This run uses the IHP SG13G2 PDK with a modified .lib file. The gates' delay, capacitance and power values were changed, so the results differ from those of the original IHP SG13G2. The other PDK files (.lef, .gds, wire RC) are unchanged.

## config.mk

```make
export PLATFORM = ihp-sg13g2
export DESIGN_NAME = ext_obi_rr_arbiter
export DESIGN_NICKNAME = d
export VERILOG_FILES = /design/src/rtl/ext_obi_rr_arbiter.sv
export SDC_FILE = /design/constraint.sdc
export NUM_CORES = 1
export LEC_CHECK = 0
export BUFFER_PORTS_ARGS = -buffer_cell sg13g2_buf_2
export CAP_MARGIN = 20
export CELL_PAD_IN_SITES_DETAIL_PLACEMENT = 1
export CELL_PAD_IN_SITES_GLOBAL_PLACEMENT = 1
export CORE_MARGIN = 30
export CORE_UTILIZATION = 29
export CTS_CLUSTER_SIZE = 4
export DETAILED_ROUTE_END_ITERATION = 10
export HOLD_SLACK_MARGIN = 0.02
export LIB_FILES = /design/modified/sg13g2_stdcell_typ_1p20V_25C.lib
export PLACE_DENSITY = 0.78
export REMOVE_ABC_BUFFERS = 1
export SETUP_SLACK_MARGIN = 0.2
export SLEW_MARGIN = 5
export SYNTH_ARGS = -nofsm -noshare
export SYNTH_HDL_FRONTEND = slang
export SYNTH_SLANG_ARGS = --single-unit
```

## constraint.sdc

```tcl
create_clock -name clk_i -period 0.8 [get_ports clk_i]
set_input_delay 0 -clock clk_i [delete_from_list [all_inputs] [get_ports clk_i]]
set_output_delay 0 -clock clk_i [all_outputs]
set_load 0.01 [all_outputs]
```

## src/rtl/ext_obi_rr_arbiter.sv

```systemverilog
// ext_obi_rr_arbiter: shares one external OBI slave port among several OBI
// masters using round-robin selection. A master whose request is waiting for
// the slave grant is held locked so that the request stays stable. The ID of
// each granted master is kept in an in-order FIFO so that responses can be
// routed back to the master that issued them.
module ext_obi_rr_arbiter #(
  parameter int unsigned NumMasters     = 2,
  parameter int unsigned MaxOutstanding = 2,
  parameter int unsigned IdxW           = (NumMasters > 1) ? $clog2(NumMasters) : 1,
  parameter int unsigned CntW           = $clog2(MaxOutstanding + 1)
) (
  input  logic                     clk_i,
  input  logic                     rst_ni,
  input  logic [NumMasters-1:0]    master_req_i,
  input  logic [NumMasters-1:0]    master_we_i,
  input  logic [4*NumMasters-1:0]  master_be_i,
  input  logic [32*NumMasters-1:0] master_addr_i,
  input  logic [32*NumMasters-1:0] master_wdata_i,
  output logic [NumMasters-1:0]    master_gnt_o,
  output logic [NumMasters-1:0]    master_rvalid_o,
  output logic [32*NumMasters-1:0] master_rdata_o,
  output logic                     slave_req_o,
  output logic                     slave_we_o,
  output logic [3:0]               slave_be_o,
  output logic [31:0]              slave_addr_o,
  output logic [31:0]              slave_wdata_o,
  input  logic                     slave_gnt_i,
  input  logic                     slave_rvalid_i,
  input  logic [31:0]              slave_rdata_i,
  output logic [CntW-1:0]          outstanding_o,
  output logic                     rsp_err_o
);

  localparam int unsigned PtrW = (MaxOutstanding > 1) ? $clog2(MaxOutstanding) : 1;

  // Next master index, wrapping from the last master back to master 0.
  function automatic logic [IdxW-1:0] nextIdx(input logic [IdxW-1:0] idx);
    if (idx == IdxW'(NumMasters - 1)) begin
      return {IdxW{1'b0}};
    end else begin
      return idx + IdxW'(1'b1);
    end
  endfunction

  // Next FIFO slot, wrapping at the FIFO depth.
  function automatic logic [PtrW-1:0] nextPtr(input logic [PtrW-1:0] ptr);
    if (ptr == PtrW'(MaxOutstanding - 1)) begin
      return {PtrW{1'b0}};
    end else begin
      return ptr + PtrW'(1'b1);
    end
  endfunction

  logic [IdxW-1:0] rrPtr_r;
  logic            lock_r;
  logic [IdxW-1:0] lockIdx_r;
  logic [IdxW-1:0] fifoMem_r [MaxOutstanding];
  logic [PtrW-1:0] wrPtr_r;
  logic [PtrW-1:0] rdPtr_r;
  logic [CntW-1:0] count_r;

  logic [IdxW-1:0] candIdx_s;
  logic [IdxW-1:0] freeIdx_s;
  logic            found_s;
  logic [IdxW-1:0] chosen_s;
  logic [IdxW-1:0] head_s;
  logic            full_s;
  logic            empty_s;
  logic            fwd_s;
  logic            push_s;
  logic            pop_s;

  // Round-robin scan: first requesting master at or after rrPtr_r.
  always_comb begin
    candIdx_s = rrPtr_r;
    freeIdx_s = {IdxW{1'b0}};
    found_s   = 1'b0;
    for (int i = 0; i < NumMasters; i++) begin
      if (!found_s && master_req_i[candIdx_s]) begin
        found_s   = 1'b1;
        freeIdx_s = candIdx_s;
      end else begin
        found_s   = found_s;
      end
      candIdx_s = nextIdx(candIdx_s);
    end
  end

  // A locked master keeps the port; otherwise the round-robin winner is used.
  assign chosen_s = lock_r ? lockIdx_r : freeIdx_s;
  assign head_s   = fifoMem_r[rdPtr_r];
  // Fullness uses the registered count, so a same-cycle pop never unblocks.
  assign full_s   = (count_r == CntW'(MaxOutstanding));
  assign empty_s  = (count_r == {CntW{1'b0}});
  assign fwd_s    = rst_ni & ((|master_req_i) | lock_r) & ~full_s;
  assign push_s   = fwd_s & slave_gnt_i;
  assign pop_s    = rst_ni & slave_rvalid_i & ~empty_s;

  assign slave_req_o   = fwd_s;
  assign outstanding_o = count_r;
  assign rsp_err_o     = rst_ni & slave_rvalid_i & empty_s;

  // Request mux toward the slave and grant steering back to the chosen master.
  always_comb begin
    slave_we_o    = 1'b0;
    slave_be_o    = 4'b0000;
    slave_addr_o  = 32'h0000_0000;
    slave_wdata_o = 32'h0000_0000;
    master_gnt_o  = {NumMasters{1'b0}};
    if (fwd_s) begin
      slave_we_o             = master_we_i[chosen_s];
      slave_be_o             = master_be_i[chosen_s*4 +: 4];
      slave_addr_o           = master_addr_i[chosen_s*32 +: 32];
      slave_wdata_o          = master_wdata_i[chosen_s*32 +: 32];
      master_gnt_o[chosen_s] = slave_gnt_i;
    end else begin
      master_gnt_o = {NumMasters{1'b0}};
    end
  end

  // Zero-latency response routing to the master at the FIFO head.
  always_comb begin
    master_rvalid_o = {NumMasters{1'b0}};
    master_rdata_o  = {(32*NumMasters){1'b0}};
    if (pop_s) begin
      master_rvalid_o[head_s]          = 1'b1;
      master_rdata_o[head_s*32 +: 32]  = slave_rdata_i;
    end else begin
      master_rvalid_o = {NumMasters{1'b0}};
    end
  end

  // Arbitration state: round-robin pointer and lock on a stalled request.
  always_ff @(posedge clk_i or negedge rst_ni) begin
    if (!rst_ni) begin
      rrPtr_r   <= {IdxW{1'b0}};
      lock_r    <= 1'b0;
      lockIdx_r <= {IdxW{1'b0}};
    end else if (push_s) begin
      rrPtr_r   <= nextIdx(chosen_s);
      lock_r    <= 1'b0;
    end else if (fwd_s) begin
      lock_r    <= 1'b1;
      lockIdx_r <= chosen_s;
    end
  end

  // Response-routing ID FIFO and its occupancy counter.
  always_ff @(posedge clk_i or negedge rst_ni) begin
    if (!rst_ni) begin
      for (int i = 0; i < MaxOutstanding; i++) begin
        fifoMem_r[i] <= {IdxW{1'b0}};
      end
      wrPtr_r <= {PtrW{1'b0}};
      rdPtr_r <= {PtrW{1'b0}};
      count_r <= {CntW{1'b0}};
    end else begin
      if (push_s) begin
        fifoMem_r[wrPtr_r] <= chosen_s;
        wrPtr_r            <= nextPtr(wrPtr_r);
      end
      if (pop_s) begin
        rdPtr_r <= nextPtr(rdPtr_r);
      end
      case ({push_s, pop_s})
        2'b10:   count_r <= count_r + CntW'(1'b1);
        2'b01:   count_r <= count_r - CntW'(1'b1);
        default: count_r <= count_r;
      endcase
    end
  end

endmodule

```

## ihp-sg13g2_excerpts/config.mk

```make
# Some lines of ihp-sg13g2/config.mk
# A value set with ?= is a default, which the design's own settings replace.
export DONT_USE_CELLS += \
sg13g2_lgcp_1 \
sg13g2_sighold \
sg13g2_slgcp_1 \
sg13g2_dfrbp_2
export CORE_MARGIN ?= 17.5
export PLACE_DENSITY ?= 0.65
export MIN_ROUTING_LAYER    ?= Metal2
export MAX_ROUTING_LAYER    ?= Metal5
```

## ihp-sg13g2_excerpts/tech.lef

```lef
# Some lines of ihp-sg13g2/lef/sg13g2_tech.lef
LAYER Metal1
  TYPE ROUTING ;
  DIRECTION HORIZONTAL ;
  PITCH 0.42 ;
  WIDTH 0.16 ;
END Metal1
LAYER Metal2
  TYPE ROUTING ;
  DIRECTION VERTICAL ;
  PITCH 0.48 ;
  WIDTH 0.20 ;
END Metal2
LAYER Metal3
  TYPE ROUTING ;
  DIRECTION HORIZONTAL ;
  PITCH 0.42 ;
  WIDTH 0.20 ;
END Metal3
LAYER Metal4
  TYPE ROUTING ;
  DIRECTION VERTICAL ;
  PITCH 0.48 ;
  WIDTH 0.20 ;
END Metal4
LAYER Metal5
  TYPE ROUTING ;
  DIRECTION HORIZONTAL ;
  PITCH 0.42 ;
  WIDTH 0.20 ;
END Metal5
# Some lines of ihp-sg13g2/lef/sg13g2_stdcell.lef
SITE CoreSite
  CLASS CORE ;
  SIZE 0.48 BY 3.78 ;
END CoreSite
```

## ihp-sg13g2_excerpts/setRC.tcl

```tcl
# Some lines of ihp-sg13g2/setRC.tcl
# kohm/um and pF/um, for estimates until the routed wires are extracted.
set_layer_rc -layer Metal2 -resistance 2.53519E-03 -capacitance 1.69121E-04
set_layer_rc -layer Metal3 -resistance 1.54329E-03 -capacitance 1.82832E-04
set_layer_rc -layer Metal4 -resistance 6.31424E-04 -capacitance 1.66454E-04
set_layer_rc -layer Metal5 -resistance 6.84051E-04 -capacitance 8.57431E-05
set_wire_rc -signal -resistance 2.07259E-03 -capacitance 1.73072E-04
set_wire_rc -clock -resistance 2.48603E-03 -capacitance 1.44812E-04
```

## ihp-sg13g2_excerpts/modified/cells.lib

```liberty
/* modified .lib: these are not the original PDK's values */
/* An excerpt, not the whole library; the values are the modified ones that the flow read. It holds,
   for a selection of cell families, the type with the most total area after synthesis. Some cells
   of the worst setup path after synthesis are included. Delay tables are given for some arcs of
   that path, cut to the rows and columns near its slews and loads. Of an arc's conditions, only
   those that set its delay on the path are kept. Further tables are examples, with their first few
   index points only. Other cells, attributes and tables are omitted. */
/* /design/modified/sg13g2_stdcell_typ_1p20V_25C.lib (modified) */
library (sg13g2_stdcell_typ_1p20V_25C) {
  delay_model : table_lookup;
  capacitive_load_unit (1,pf);
  leakage_power_unit : "1pW";
  time_unit : "1ns";
  voltage_unit : "1V";
  nom_voltage : 1.2;
  power_lut_template (POWER_7x7ds1) {
    variable_1 : input_transition_time;
    variable_2 : total_output_net_capacitance;
  }
  lu_table_template (TIMING_DELAY_7x7ds1) {
    variable_1 : input_net_transition;
    variable_2 : total_output_net_capacitance;
  }
  cell (sg13g2_a21oi_2) {
    area : 14.5152;
    cell_leakage_power : 283.893;
    pin (Y) {
      direction : "output";
      function : "!((A1*A2)+B1)";
      timing () {
        related_pin : "A1";
        timing_sense : negative_unate;
        timing_type : combinational;
        cell_rise (TIMING_DELAY_7x7ds1) {
          index_1 ("0.0186, 0.0966, 0.174");
          index_2 ("0.001, 0.0468, 0.078");
          values ( \
            "0.0362858, 0.151742, 0.228652", \
            "0.0572032, 0.179259, 0.25656", \
            "0.0682037, 0.202318, 0.280591" \
          );
        }
      }
    }
    pin (A1) {
      direction : "input";
      capacitance : 0.00639434;
    }
    pin (A2) {
      direction : "input";
      capacitance : 0.00668831;
    }
    pin (B1) {
      direction : "input";
      capacitance : 0.00620412;
    }
  }
  cell (sg13g2_and3_1) {
    area : 12.7008;
    cell_leakage_power : 107.063;
    pin (X) {
      direction : "output";
      function : "(A*B*C)";
      timing () {
        related_pin : "A";
        timing_sense : positive_unate;
        timing_type : combinational;
        cell_rise (TIMING_DELAY_7x7ds1) {
          index_1 ("0.0186, 0.0966, 0.174");
          index_2 ("0.001, 0.0234, 0.039");
          values ( \
            "0.0647283, 0.119166, 0.150819", \
            "0.087624, 0.142429, 0.17429", \
            "0.104291, 0.160201, 0.192078" \
          );
        }
      }
      internal_power () {
        related_pin : "C";
        rise_power (POWER_7x7ds1) {
          index_1 ("0.0186, 0.0966");
          index_2 ("0.001, 0.0234, 0.039");
          values ( \
            "0.0111114, 0.0115089, 0.0115264", \
            "0.010871, 0.0112706, 0.0112831" \
          );
        }
      }
    }
    pin (A) {
      direction : "input";
      capacitance : 0.00243429;
    }
    pin (B) {
      direction : "input";
      capacitance : 0.00241383;
    }
    pin (C) {
      direction : "input";
      capacitance : 0.00242158;
    }
  }
  cell (sg13g2_buf_2) {
    area : 9.072;
    cell_leakage_power : 221.485;
    pin (X) {
      direction : "output";
      function : "A";
      timing () {
        related_pin : "A";
        timing_sense : positive_unate;
        timing_type : combinational;
        cell_fall (TIMING_DELAY_7x7ds1) {
          index_1 ("0.0186, 0.0966");
          index_2 ("0.001, 0.0468, 0.078");
          values ( \
            "0.0549429, 0.110311, 0.141935", \
            "0.0875958, 0.144134, 0.175835" \
          );
        }
      }
    }
    pin (A) {
      direction : "input";
      capacitance : 0.0024883;
    }
  }
  cell (sg13g2_buf_8) {
    area : 23.5872;
    pin (X) {
      direction : "output";
      function : "A";
      timing () {
        related_pin : "A";
        timing_sense : positive_unate;
        timing_type : combinational;
        cell_fall (TIMING_DELAY_7x7ds1) {
          index_1 ("0.0186, 0.0966");
          index_2 ("0.001, 0.1872, 0.312");
          values ( \
            "0.0567367, 0.115726, 0.147872", \
            "0.0901782, 0.150256, 0.182456" \
          );
        }
      }
    }
    pin (A) {
      direction : "input";
      capacitance : 0.00813749;
    }
  }
  cell (sg13g2_dfrbpq_1) {
    area : 48.9888;
    cell_leakage_power : 714.722;
    pin (Q) {
      direction : "output";
      function : "IQ";
      timing () {
        related_pin : "CLK";
        timing_sense : non_unate;
        timing_type : rising_edge;
        cell_rise (TIMING_DELAY_7x7ds1) {
          index_1 ("0.0186, 0.0966");
          index_2 ("0.001, 0.0234");
          values ( \
            "0.0797191, 0.112994", \
            "0.0988803, 0.132448" \
          );
        }
      }
    }
    pin (CLK) {
      direction : "input";
      capacitance : 0.00224344;
    }
    pin (D) {
      direction : "input";
      capacitance : 0.00114989;
    }
    pin (RESET_B) {
      direction : "input";
      capacitance : 0.00412019;
    }
    ff (IQ,IQN) {
      clear : "RESET_B'";
      clocked_on : "CLK";
      next_state : "D";
    }
  }
  cell (sg13g2_inv_1) {
    area : 5.4432;
    cell_leakage_power : 49.7725;
    pin (Y) {
      direction : "output";
      function : "!(A)";
      timing () {
        related_pin : "A";
        timing_sense : negative_unate;
        timing_type : combinational;
        cell_rise (TIMING_DELAY_7x7ds1) {
          index_1 ("0.0186, 0.0966, 0.174");
          index_2 ("0.001, 0.0234");
          values ( \
            "0.0133671, 0.055183", \
            "0.0258917, 0.0827964", \
            "0.0321485, 0.10467" \
          );
        }
      }
    }
    pin (A) {
      direction : "input";
      capacitance : 0.00215059;
    }
  }
  cell (sg13g2_mux2_1) {
    area : 18.144;
    cell_leakage_power : 167.511;
    pin (X) {
      direction : "output";
      function : "(!S*A0)+(S*A1)";
      timing () {
        related_pin : "S";
        timing_sense : negative_unate;
        timing_type : combinational;
        when : "(A0 * !A1)";
        cell_fall (TIMING_DELAY_7x7ds1) {
          index_1 ("0.0186, 0.0966");
          index_2 ("0.001, 0.0234");
          values ( \
            "0.108113, 0.159654", \
            "0.134154, 0.185638" \
          );
        }
      }
      internal_power () {
        related_pin : "S";
        rise_power (POWER_7x7ds1) {
          index_1 ("0.0186, 0.0966");
          index_2 ("0.001, 0.0234, 0.039");
          values ( \
            "0.0168828, 0.0175907, 0.0176419", \
            "0.0167129, 0.0173849, 0.0174935" \
          );
        }
      }
    }
    pin (A0) {
      direction : "input";
      capacitance : 0.00225225;
    }
    pin (A1) {
      direction : "input";
      capacitance : 0.00233653;
    }
    pin (S) {
      direction : "input";
      capacitance : 0.00409075;
    }
  }
  cell (sg13g2_nand2b_1) {
    area : 9.072;
    cell_leakage_power : 128.618;
    pin (Y) {
      direction : "output";
      function : "!(!A_N*B)";
      timing () {
        related_pin : "A_N";
        timing_sense : positive_unate;
        timing_type : combinational;
        cell_rise (TIMING_DELAY_7x7ds1) {
          index_1 ("0.0186, 0.0966");
          index_2 ("0.001, 0.0234");
          values ( \
            "0.0427137, 0.0964017", \
            "0.0700617, 0.124218" \
          );
        }
      }
    }
    pin (A_N) {
      direction : "input";
      capacitance : 0.00206281;
    }
    pin (B) {
      direction : "input";
      capacitance : 0.00278334;
    }
  }
  cell (sg13g2_nor3_2) {
    area : 16.3296;
    pin (Y) {
      direction : "output";
      function : "!(A+B+C)";
      timing () {
        related_pin : "B";
        timing_sense : negative_unate;
        timing_type : combinational;
        cell_fall (TIMING_DELAY_7x7ds1) {
          index_1 ("0.0186, 0.0966, 0.174");
          index_2 ("0.001, 0.0468");
          values ( \
            "0.0150778, 0.0458419", \
            "0.0307472, 0.0730272", \
            "0.039496, 0.0937837" \
          );
        }
      }
    }
    pin (A) {
      direction : "input";
      capacitance : 0.00633566;
    }
    pin (B) {
      direction : "input";
      capacitance : 0.00632698;
    }
    pin (C) {
      direction : "input";
      capacitance : 0.00612904;
    }
  }
  cell (sg13g2_nor4_1) {
    area : 10.8864;
    cell_leakage_power : 97.7666;
    pin (Y) {
      direction : "output";
      function : "!(A+B+C+D)";
      timing () {
        related_pin : "C";
        timing_sense : negative_unate;
        timing_type : combinational;
        cell_rise (TIMING_DELAY_7x7ds1) {
          index_1 ("0.0186, 0.0966, 0.174");
          index_2 ("0.001, 0.0234");
          values ( \
            "0.0566262, 0.211438", \
            "0.0705083, 0.226424", \
            "0.0803573, 0.240623" \
          );
        }
      }
      internal_power () {
        related_pin : "D";
        rise_power (POWER_7x7ds1) {
          index_1 ("0.0186, 0.0966");
          index_2 ("0.001, 0.0234, 0.039");
          values ( \
            "0.00569075, 0.00617538, 0.00615689", \
            "0.00542387, 0.00581022, 0.00585864" \
          );
        }
      }
    }
    pin (A) {
      direction : "input";
      capacitance : 0.00328543;
    }
    pin (B) {
      direction : "input";
      capacitance : 0.0033033;
    }
    pin (C) {
      direction : "input";
      capacitance : 0.00326956;
    }
    pin (D) {
      direction : "input";
      capacitance : 0.00311585;
    }
  }
  cell (sg13g2_o21ai_1) {
    area : 9.072;
    cell_leakage_power : 89.9144;
    pin (Y) {
      direction : "output";
      function : "!((A1+A2)*B1)";
      timing () {
        related_pin : "A1";
        timing_sense : negative_unate;
        timing_type : combinational;
        cell_rise (TIMING_DELAY_7x7ds1) {
          index_1 ("0.0186, 0.0966, 0.174");
          index_2 ("0.001, 0.0234");
          values ( \
            "0.0347576, 0.116286", \
            "0.0495811, 0.133137", \
            "0.0592197, 0.147558" \
          );
        }
      }
    }
    pin (A1) {
      direction : "input";
      capacitance : 0.00279839;
    }
    pin (A2) {
      direction : "input";
      capacitance : 0.0027727;
    }
    pin (B1) {
      direction : "input";
      capacitance : 0.00266399;
    }
  }
  cell (sg13g2_or3_1) {
    area : 12.7008;
    cell_leakage_power : 113.388;
    pin (X) {
      direction : "output";
      function : "(A+B+C)";
      timing () {
        related_pin : "A";
        timing_sense : positive_unate;
        timing_type : combinational;
        cell_rise (TIMING_DELAY_7x7ds1) {
          index_1 ("0.0186, 0.0966, 0.174");
          index_2 ("0.001, 0.0234, 0.039");
          values ( \
            "0.0471262, 0.0965038, 0.128412", \
            "0.0769727, 0.126638, 0.158517", \
            "0.0972645, 0.147727, 0.179579" \
          );
        }
      }
    }
    pin (A) {
      direction : "input";
      capacitance : 0.00225698;
    }
    pin (B) {
      direction : "input";
      capacitance : 0.00219904;
    }
    pin (C) {
      direction : "input";
      capacitance : 0.00209068;
    }
  }
  cell (sg13g2_xor2_1) {
    area : 14.5152;
    cell_leakage_power : 201.451;
    pin (X) {
      direction : "output";
      function : "(A^B)";
      timing () {
        related_pin : "A";
        timing_sense : non_unate;
        timing_type : combinational;
        cell_rise (TIMING_DELAY_7x7ds1) {
          index_1 ("0.0186, 0.0966, 0.174");
          index_2 ("0.001, 0.0234, 0.039");
          values ( \
            "0.0387593, 0.12584, 0.185482", \
            "0.0576441, 0.147686, 0.207522", \
            "0.069201, 0.166076, 0.226412" \
          );
        }
      }
    }
    pin (A) {
      direction : "input";
      capacitance : 0.00436641;
    }
    pin (B) {
      direction : "input";
      capacitance : 0.00390306;
    }
  }
}
```

# results with the modified .lib
## Word-level counts from Yosys, hierarchy flattened

Index checks and enable logic that the tools add are counted.
Widths: inputs -> output; s select.

- Add/sub/neg operators: 7
- $lt $le $gt $ge: 9
- Equality and inequality tests: 3
- Shift-type cells: 5
- Multiplexer cells: 34
- Bitwise logic cells: 14
- Reduce and logical (&&, ||, !) cells: 10

Operators by type and width:

| kind | number |
|---|---|
| $shiftx 64x7->32 | 2 |
| $and 64x64->64 | 1 |
| $mux 32 | 2 |
| $mux 64 | 1 |
| $shift 32x34->64 const A | 1 |
| $shiftx 32x34->64 | 1 |
| $neg 6->34 | 1 |
| $mux 1 | 23 |
| $lt 1x2->1 const B | 4 |
| $shiftx 8x4->4 | 1 |
| $and 1x1->1 | 6 |
| $add 1x1->1 const B | 4 |
| $eq 2x2->1 const B | 2 |
| $ge 2x2->1 const B | 2 |
| $logic_and 1x1->1 | 4 |
| $mux 2 | 2 |
| $mux 4 | 1 |
| $not 1->2 | 2 |
| $pmux 2 s2 | 1 |
| $reduce_bool 2->1 | 2 |
| $demux 1 s1 | 3 |
| $not 1->1 | 3 |
| $add 2x1->2 const B | 1 |
| $and 2x2->2 | 1 |
| 10 further kinds | 11 |

- Register bits: 9
- Input port bits: 176
- Output and inout bits: 141
- Word-level logic and storage cells: 90

## Depth between registers and ports, before layout

- Depth after elaboration: 13
- Depth in mapped cells: 7
- Mapped depth without buffers: 3

## Worst setup path after synthesis

OpenSTA, ideal clock, no wires.

- Path kind: register -> register
- From: register lock_r
- To: register fifoMem_r[1] (netlist name)
- Library setup time: 0.061 ns
- Data arrival time: 0.491 ns
- Required time: 0.739 ns
- Slack: 0.248 ns
- Cell stages (with the launch flop): 6
- Path buffers: 2
- Period minus slack after synthesis: 0.552 ns
- Cell sequence: dfrbpq_1 > nor3_2 > buf_8 > buf_2 > nor4_1 > mux2_1

- Cells in the longest elaborated chain, start to end: 4
- Elaborated cells on any way between the ends: 6
- Classes of those cells: mux (2); bitwise (4)

Ends and longest elaborated chain:

| what | RTL line | text |
|---|---|---|
| start, declared | 55 | `logic lock_r;` |
| start signal, assigned | 137 | `lock_r <= 1'b0;` |
| start signal, assigned | 141 | `lock_r <= 1'b0;` |
| start signal, assigned | 143 | `lock_r <= 1'b1;` |
| $or 1x1->1 | 95 | `assign fwd_s = rst_ni & ((\|master_req_i) \| lock_r) & ~full_s;` |
| $and 1x1->1 (2 in series) | 95 |  |
| $and 1x1->1 | 96 | `assign push_s = fwd_s & slave_gnt_i;` |
| end signal, assigned by index | 152 | `fifoMem_r[i] <= {IdxW{1'b0}};` |
| end signal, assigned by index | 159 | `fifoMem_r[wrPtr_r] <= chosen_s;` |
| end, declared | 57 | `logic [IdxW-1:0] fifoMem_r [MaxOutstanding];` |

Parallel ways exist; a longest one is shown, timed or not.
A chain may end at the register's enable or synchronous reset.

## Worst setup path after layout

- From: register count_r[1] (netlist: outstanding_o[1])
- To: output slave_wdata_o[22]

- Cells in the longest elaborated chain, start to end: 4

Ends and longest elaborated chain:

| what | RTL line | text |
|---|---|---|
| start, declared | 60 | `logic [CntW-1:0] count_r;` |
| start signal, assigned | 156 | `count_r <= {CntW{1'b0}};` |
| start signal, assigned | 166 | `2'b10: count_r <= count_r + CntW'(1'b1);` |
| start signal, assigned | 167 | `2'b01: count_r <= count_r - CntW'(1'b1);` |
| $eq 2x2->1 | 93 | `assign full_s = (count_r == CntW'(MaxOutstanding));` |
| $not 1->1 | 95 |  |
| $and 1x1->1 | 95 |  |
| $mux 32 | 110 | `if (fwd_s) begin` |
| end, declared | 26 | `output logic [31:0] slave_wdata_o,` |

No other way between the ends.

## Cells and area after synthesis, for the excerpt's cell types

Cells by type:

| library cell | number | area of all instances (um^2) |
|---|---|---|
| nor4_1 | 141 | 1,535.0 |
| mux2_1 | 74 | 1,342.7 |
| and3_1 | 64 | 812.9 |
| inv_1 | 139 | 756.6 |
| dfrbpq_1 | 9 | 440.9 |
| buf_2 | 38 | 344.7 |
| buf_8 | 14 | 330.2 |
| nor3_2 | 2 | 32.7 |
| a21oi_2 | 2 | 29.0 |
| xor2_1 | 2 | 29.0 |
| nand2b_1 | 2 | 18.1 |
| or3_1 | 1 | 12.7 |
| o21ai_1 | 1 | 9.1 |
| other types (14) | 43 | 555.2 |
| total | 532 | 6,248.8 |

## Worst setup path after synthesis, arc by arc

OpenSTA, ideal clock, no wires.

- Path kind: register -> register
- Launch clock arrival: 0.0000 ns

Arc by arc:

| library cell | pins | edges | input slew (ns) | fanout | output load (pF) | arc delay (ns) |
|---|---|---|---|---|---|---|
| dfrbpq_1 | CLK->Q | rise->rise | 0.0000 | 5 | 0.0170 | 0.0989 |
| nor3_2 | B->Y | rise->fall | 0.0401 | 1 | 0.0080 | 0.0246 |
| buf_8 | A->X | fall->fall | 0.0169 | 8 | 0.0232 | 0.0630 |
| buf_2 | A->X | fall->fall | 0.0218 | 10 | 0.0304 | 0.0918 |
| nor4_1 | C->Y | fall->rise | 0.0525 | 1 | 0.0041 | 0.0843 |
| mux2_1 | S->X | rise->fall | 0.0784 | 1 | 0.0012 | 0.1285 |

- Data arrival time: 0.4912 ns
- Required time: 0.7393 ns
- Slack: 0.2481 ns

# results with the modified .lib
==> impl_results.md <==
* RSZ-0062 raised after global routing: true
* DRT antenna net count at 0
* Pins over their fanout limit at 0
* Final wirelength at 33500 µm
* Site row count at 38
* Final Instance Count excl. Fillers at 936
* Complex-gate fraction of the synthesized area at 0.0139
* Largest net degree at the start of global routing at 9
* Die area at 42800 µm²
* Power density cells at 1350 nW/µm²
* Root Buffer: buf_8
* Drt first pass iters at 4
* Commonest non-fill, non-tap cells in the layout: buf_2, inv_1, buf_8
* Critical Path Sink Type: output pin
* Top layer reached by signal wires: Metal4
* Largest cells by area after synthesis: nor4_1, mux2_1, and3_1
* Cell area after layout at 12600 µm²
* R2r endpoint: outstanding_o[1]$_DFFE_PN0P_
* Drt wl/cell at 35.8 µm
* Clk sink count at 9
* DR WL Metal3 at 15400 µm
* Min cycle time layout at 868 ps
* Switch Pwr at 4.03 mW
* Metal2 WL at 17400 µm
* Diode count at 0
* Mean post-synth cell area at 11.7 µm²
* Lkg Pwr at 530 nW
* Slew margin rel. at 0.917
* R2R Path Start: outstanding_o[1]$_DFFE_PN0P_
* Worst Path Class, Setup: register to output pin
* Flops & latches, synth at 9
* Number of port buffers at 316
* Cell Area, Synth at 6250 µm²
* Worst Hold Class: input port to async pin
* First-pass GRT wire length at 45100 µm
* Synth Warn # at 1
* Worst vdd ir at 17.4 mV
* Status: finished with violations
* Antenna violations before repair at 0
* Layout cell share with drive strength beyond 1 at 0.518
* H-tree Lvls at 1
* Final setup vio count at 52
* Fillers at 1476
* CP required at 800 ps
* Via count at 5240
* Reg2Reg Depth at 8
* Clock network power share at 0.040
* Reg clk slew, reported paths at 20 ps
* Fin. max-slew vios at 0
* Num CTS Buffers at 3
* Initial Utilization at 0.297
* Die X at 207 µm
* Worst hold margin at 31.4 ps
* Core area at 21000 µm²
* Most used DFF post-synth: dfrbpq_1
* Hpwl dp at 25900 µm
* Final Skew at 2.03 ps
* R2R setup slack at 110 ps
* Final design utilization at 0.601
* Initial DRC count at 293
* Routed wl Metal4 at 695 µm
* Switching share of power at 0.236
* Post-synthesis sequential area ratio at 0.0706
* Area grow syn2layout at 102%
* Critical Path Start: outstanding_o[1]$_DFFE_PN0P_
* Crit Path Max Fanout at 8
* Mux contribution to synthesized area at 0.215
* Placed Area at 9270 µm²
* Commonest non-fill, non-tap cell in the layout: buf_2
* Combinational share of power at 0.868
* I/O pin cnt at 317
* Placer Congestion at 0.629
* Simple-Gate Fraction of Synth Area at 0.412
* Total power at 17.1 mW
* Final period util at 1.09
* Sequential share of power at 0.093
* P_int at 13.1 mW
* Tightest Pin Transition at 207 ps
* Die Y at 207 µm
* Fmax at 1150 MHz
* CP arrival at 870 ps
* Area leader, netlist: nor4_1
* Final #Nets at 1113
* Synth unique cells at 27
* Inst Count DP at 898
* Well Taps at 0
* Vias in the first global route at 5403
* Hold violation count in the final report at 0
* Sequential Area at 450 µm²
* DRC errors left at 0
* Post-Synthesis Cells at 532
* Setup_tns at -550 ps
* Clock Latency Late Sink at 110 ps
* Largest family of logic cells by synthesized area: simple AND/OR/NAND/NOR gates
* Top-area cell type share of the netlist area at 0.246
* Clock Tree Buf Depth at 2
* Dpl ws at -15.4 ps
* Failing checks: setup timing
* Xor-xnor portion of the synthesized cell area at 0.00697
* Area of the multi-input gates at 4510 µm²
* Startpoint types: register
* Total Routing Usage GR at 0.0961
* Setup ws final at -68.1 ps
* CTS tree: done
* GRT overflow at 0
* Via density at 5.60
* CP Capture Point: slave_wdata_o[22]
* Number of max-cap violations at 0
## logic make-up (layout without fill, tap and decap cells)
logic type,Yosys count,in the layout
AND/OR/NAND/NOR,228,228
XOR/XNOR,3,3
flip-flops,9,9
AO/OA/AOI/OAI,7,7
multiplexers,74,74
buffers and inverters,211,615
## synth_stat cells (3+ instances only)
cell type,instances
buf_2,38
dfrbpq_1,9
mux2_1,74
inv_1,139
buf_4,4
and2_1,8
and3_1,64
buf_1,11
buf_8,14
nor2b_1,3
buf_16,4
nor4_1,141
## timing repair
action                     CTS  global route
pin swaps                   73             6
hold buffers                 0             0
gates resized for setup    228            54
setup buffers               27             7
setup endpoints to repair  146           147
## layer usage
| metal | vias up | global-route usage |
|---|---|---|
| Metal1 | 2656 | - |
| Metal5 | - | 0 |
| Metal4 | 0 | 0.00176 |
| Metal3 | 86 | 0.156 |
| Metal2 | 2498 | 0.235 |
## power groups by stage
stage / clock network, mW / logic, mW / registers (mW)
finish: 0.679 / 14.8 / 1.58
global route: 0.704 / 15.4 / 1.60
CTS: 0.676 / 13.8 / 1.56
detailed placement: 0 / 8.43 / 1.54
global placement: 0 / 8.33 / 1.52
floorplan: 0 / 4.28 / 1.52
## flip-flops by register name, summed over array words and instances (netlist names)
name and cells:
fifoMem_r 2, outstanding_o 2, lockIdx_r 1, lock_r 1, rdPtr_r 1, rrPtr_r 1, wrPtr_r 1
## area by class of cell
type	instances	share of cell area
repair buffers	471	0.541
multi-input cells	312	0.356
inverters	140	0.0604
flip-flops and latches	9	0.0356
clock buffers	4	0.00632
## critical path: stages, from the launching register on
cell and delay (ps):
dfrbpq_2 90, nor2b_2 50, buf_8 70, buf_16 70
buf_16 70, buf_2 90, nor4_1 130, mux2_1 110
buf_8 70
## worst min path at each step
stage | end | depth (start not counted) | slack (ps) | startpoint
finish | outstanding_o[0]$_DFFE_PN0P_ | 1 | 30 | rst_ni
global route | outstanding_o[0]$_DFFE_PN0P_ | 1 | 30 | rst_ni
CTS | outstanding_o[0]$_DFFE_PN0P_ | 1 | 20 | rst_ni
detailed placement | outstanding_o[0]$_DFFE_PN0P_ | 1 | 140 | rst_ni
global placement | outstanding_o[0]$_DFFE_PN0P_ | 1 | 130 | rst_ni
floorplan | fifoMem_r[0]$_DFFE_PN0P_ | 0 | 50 | rst_ni
(Power assumes the default switching activity.)
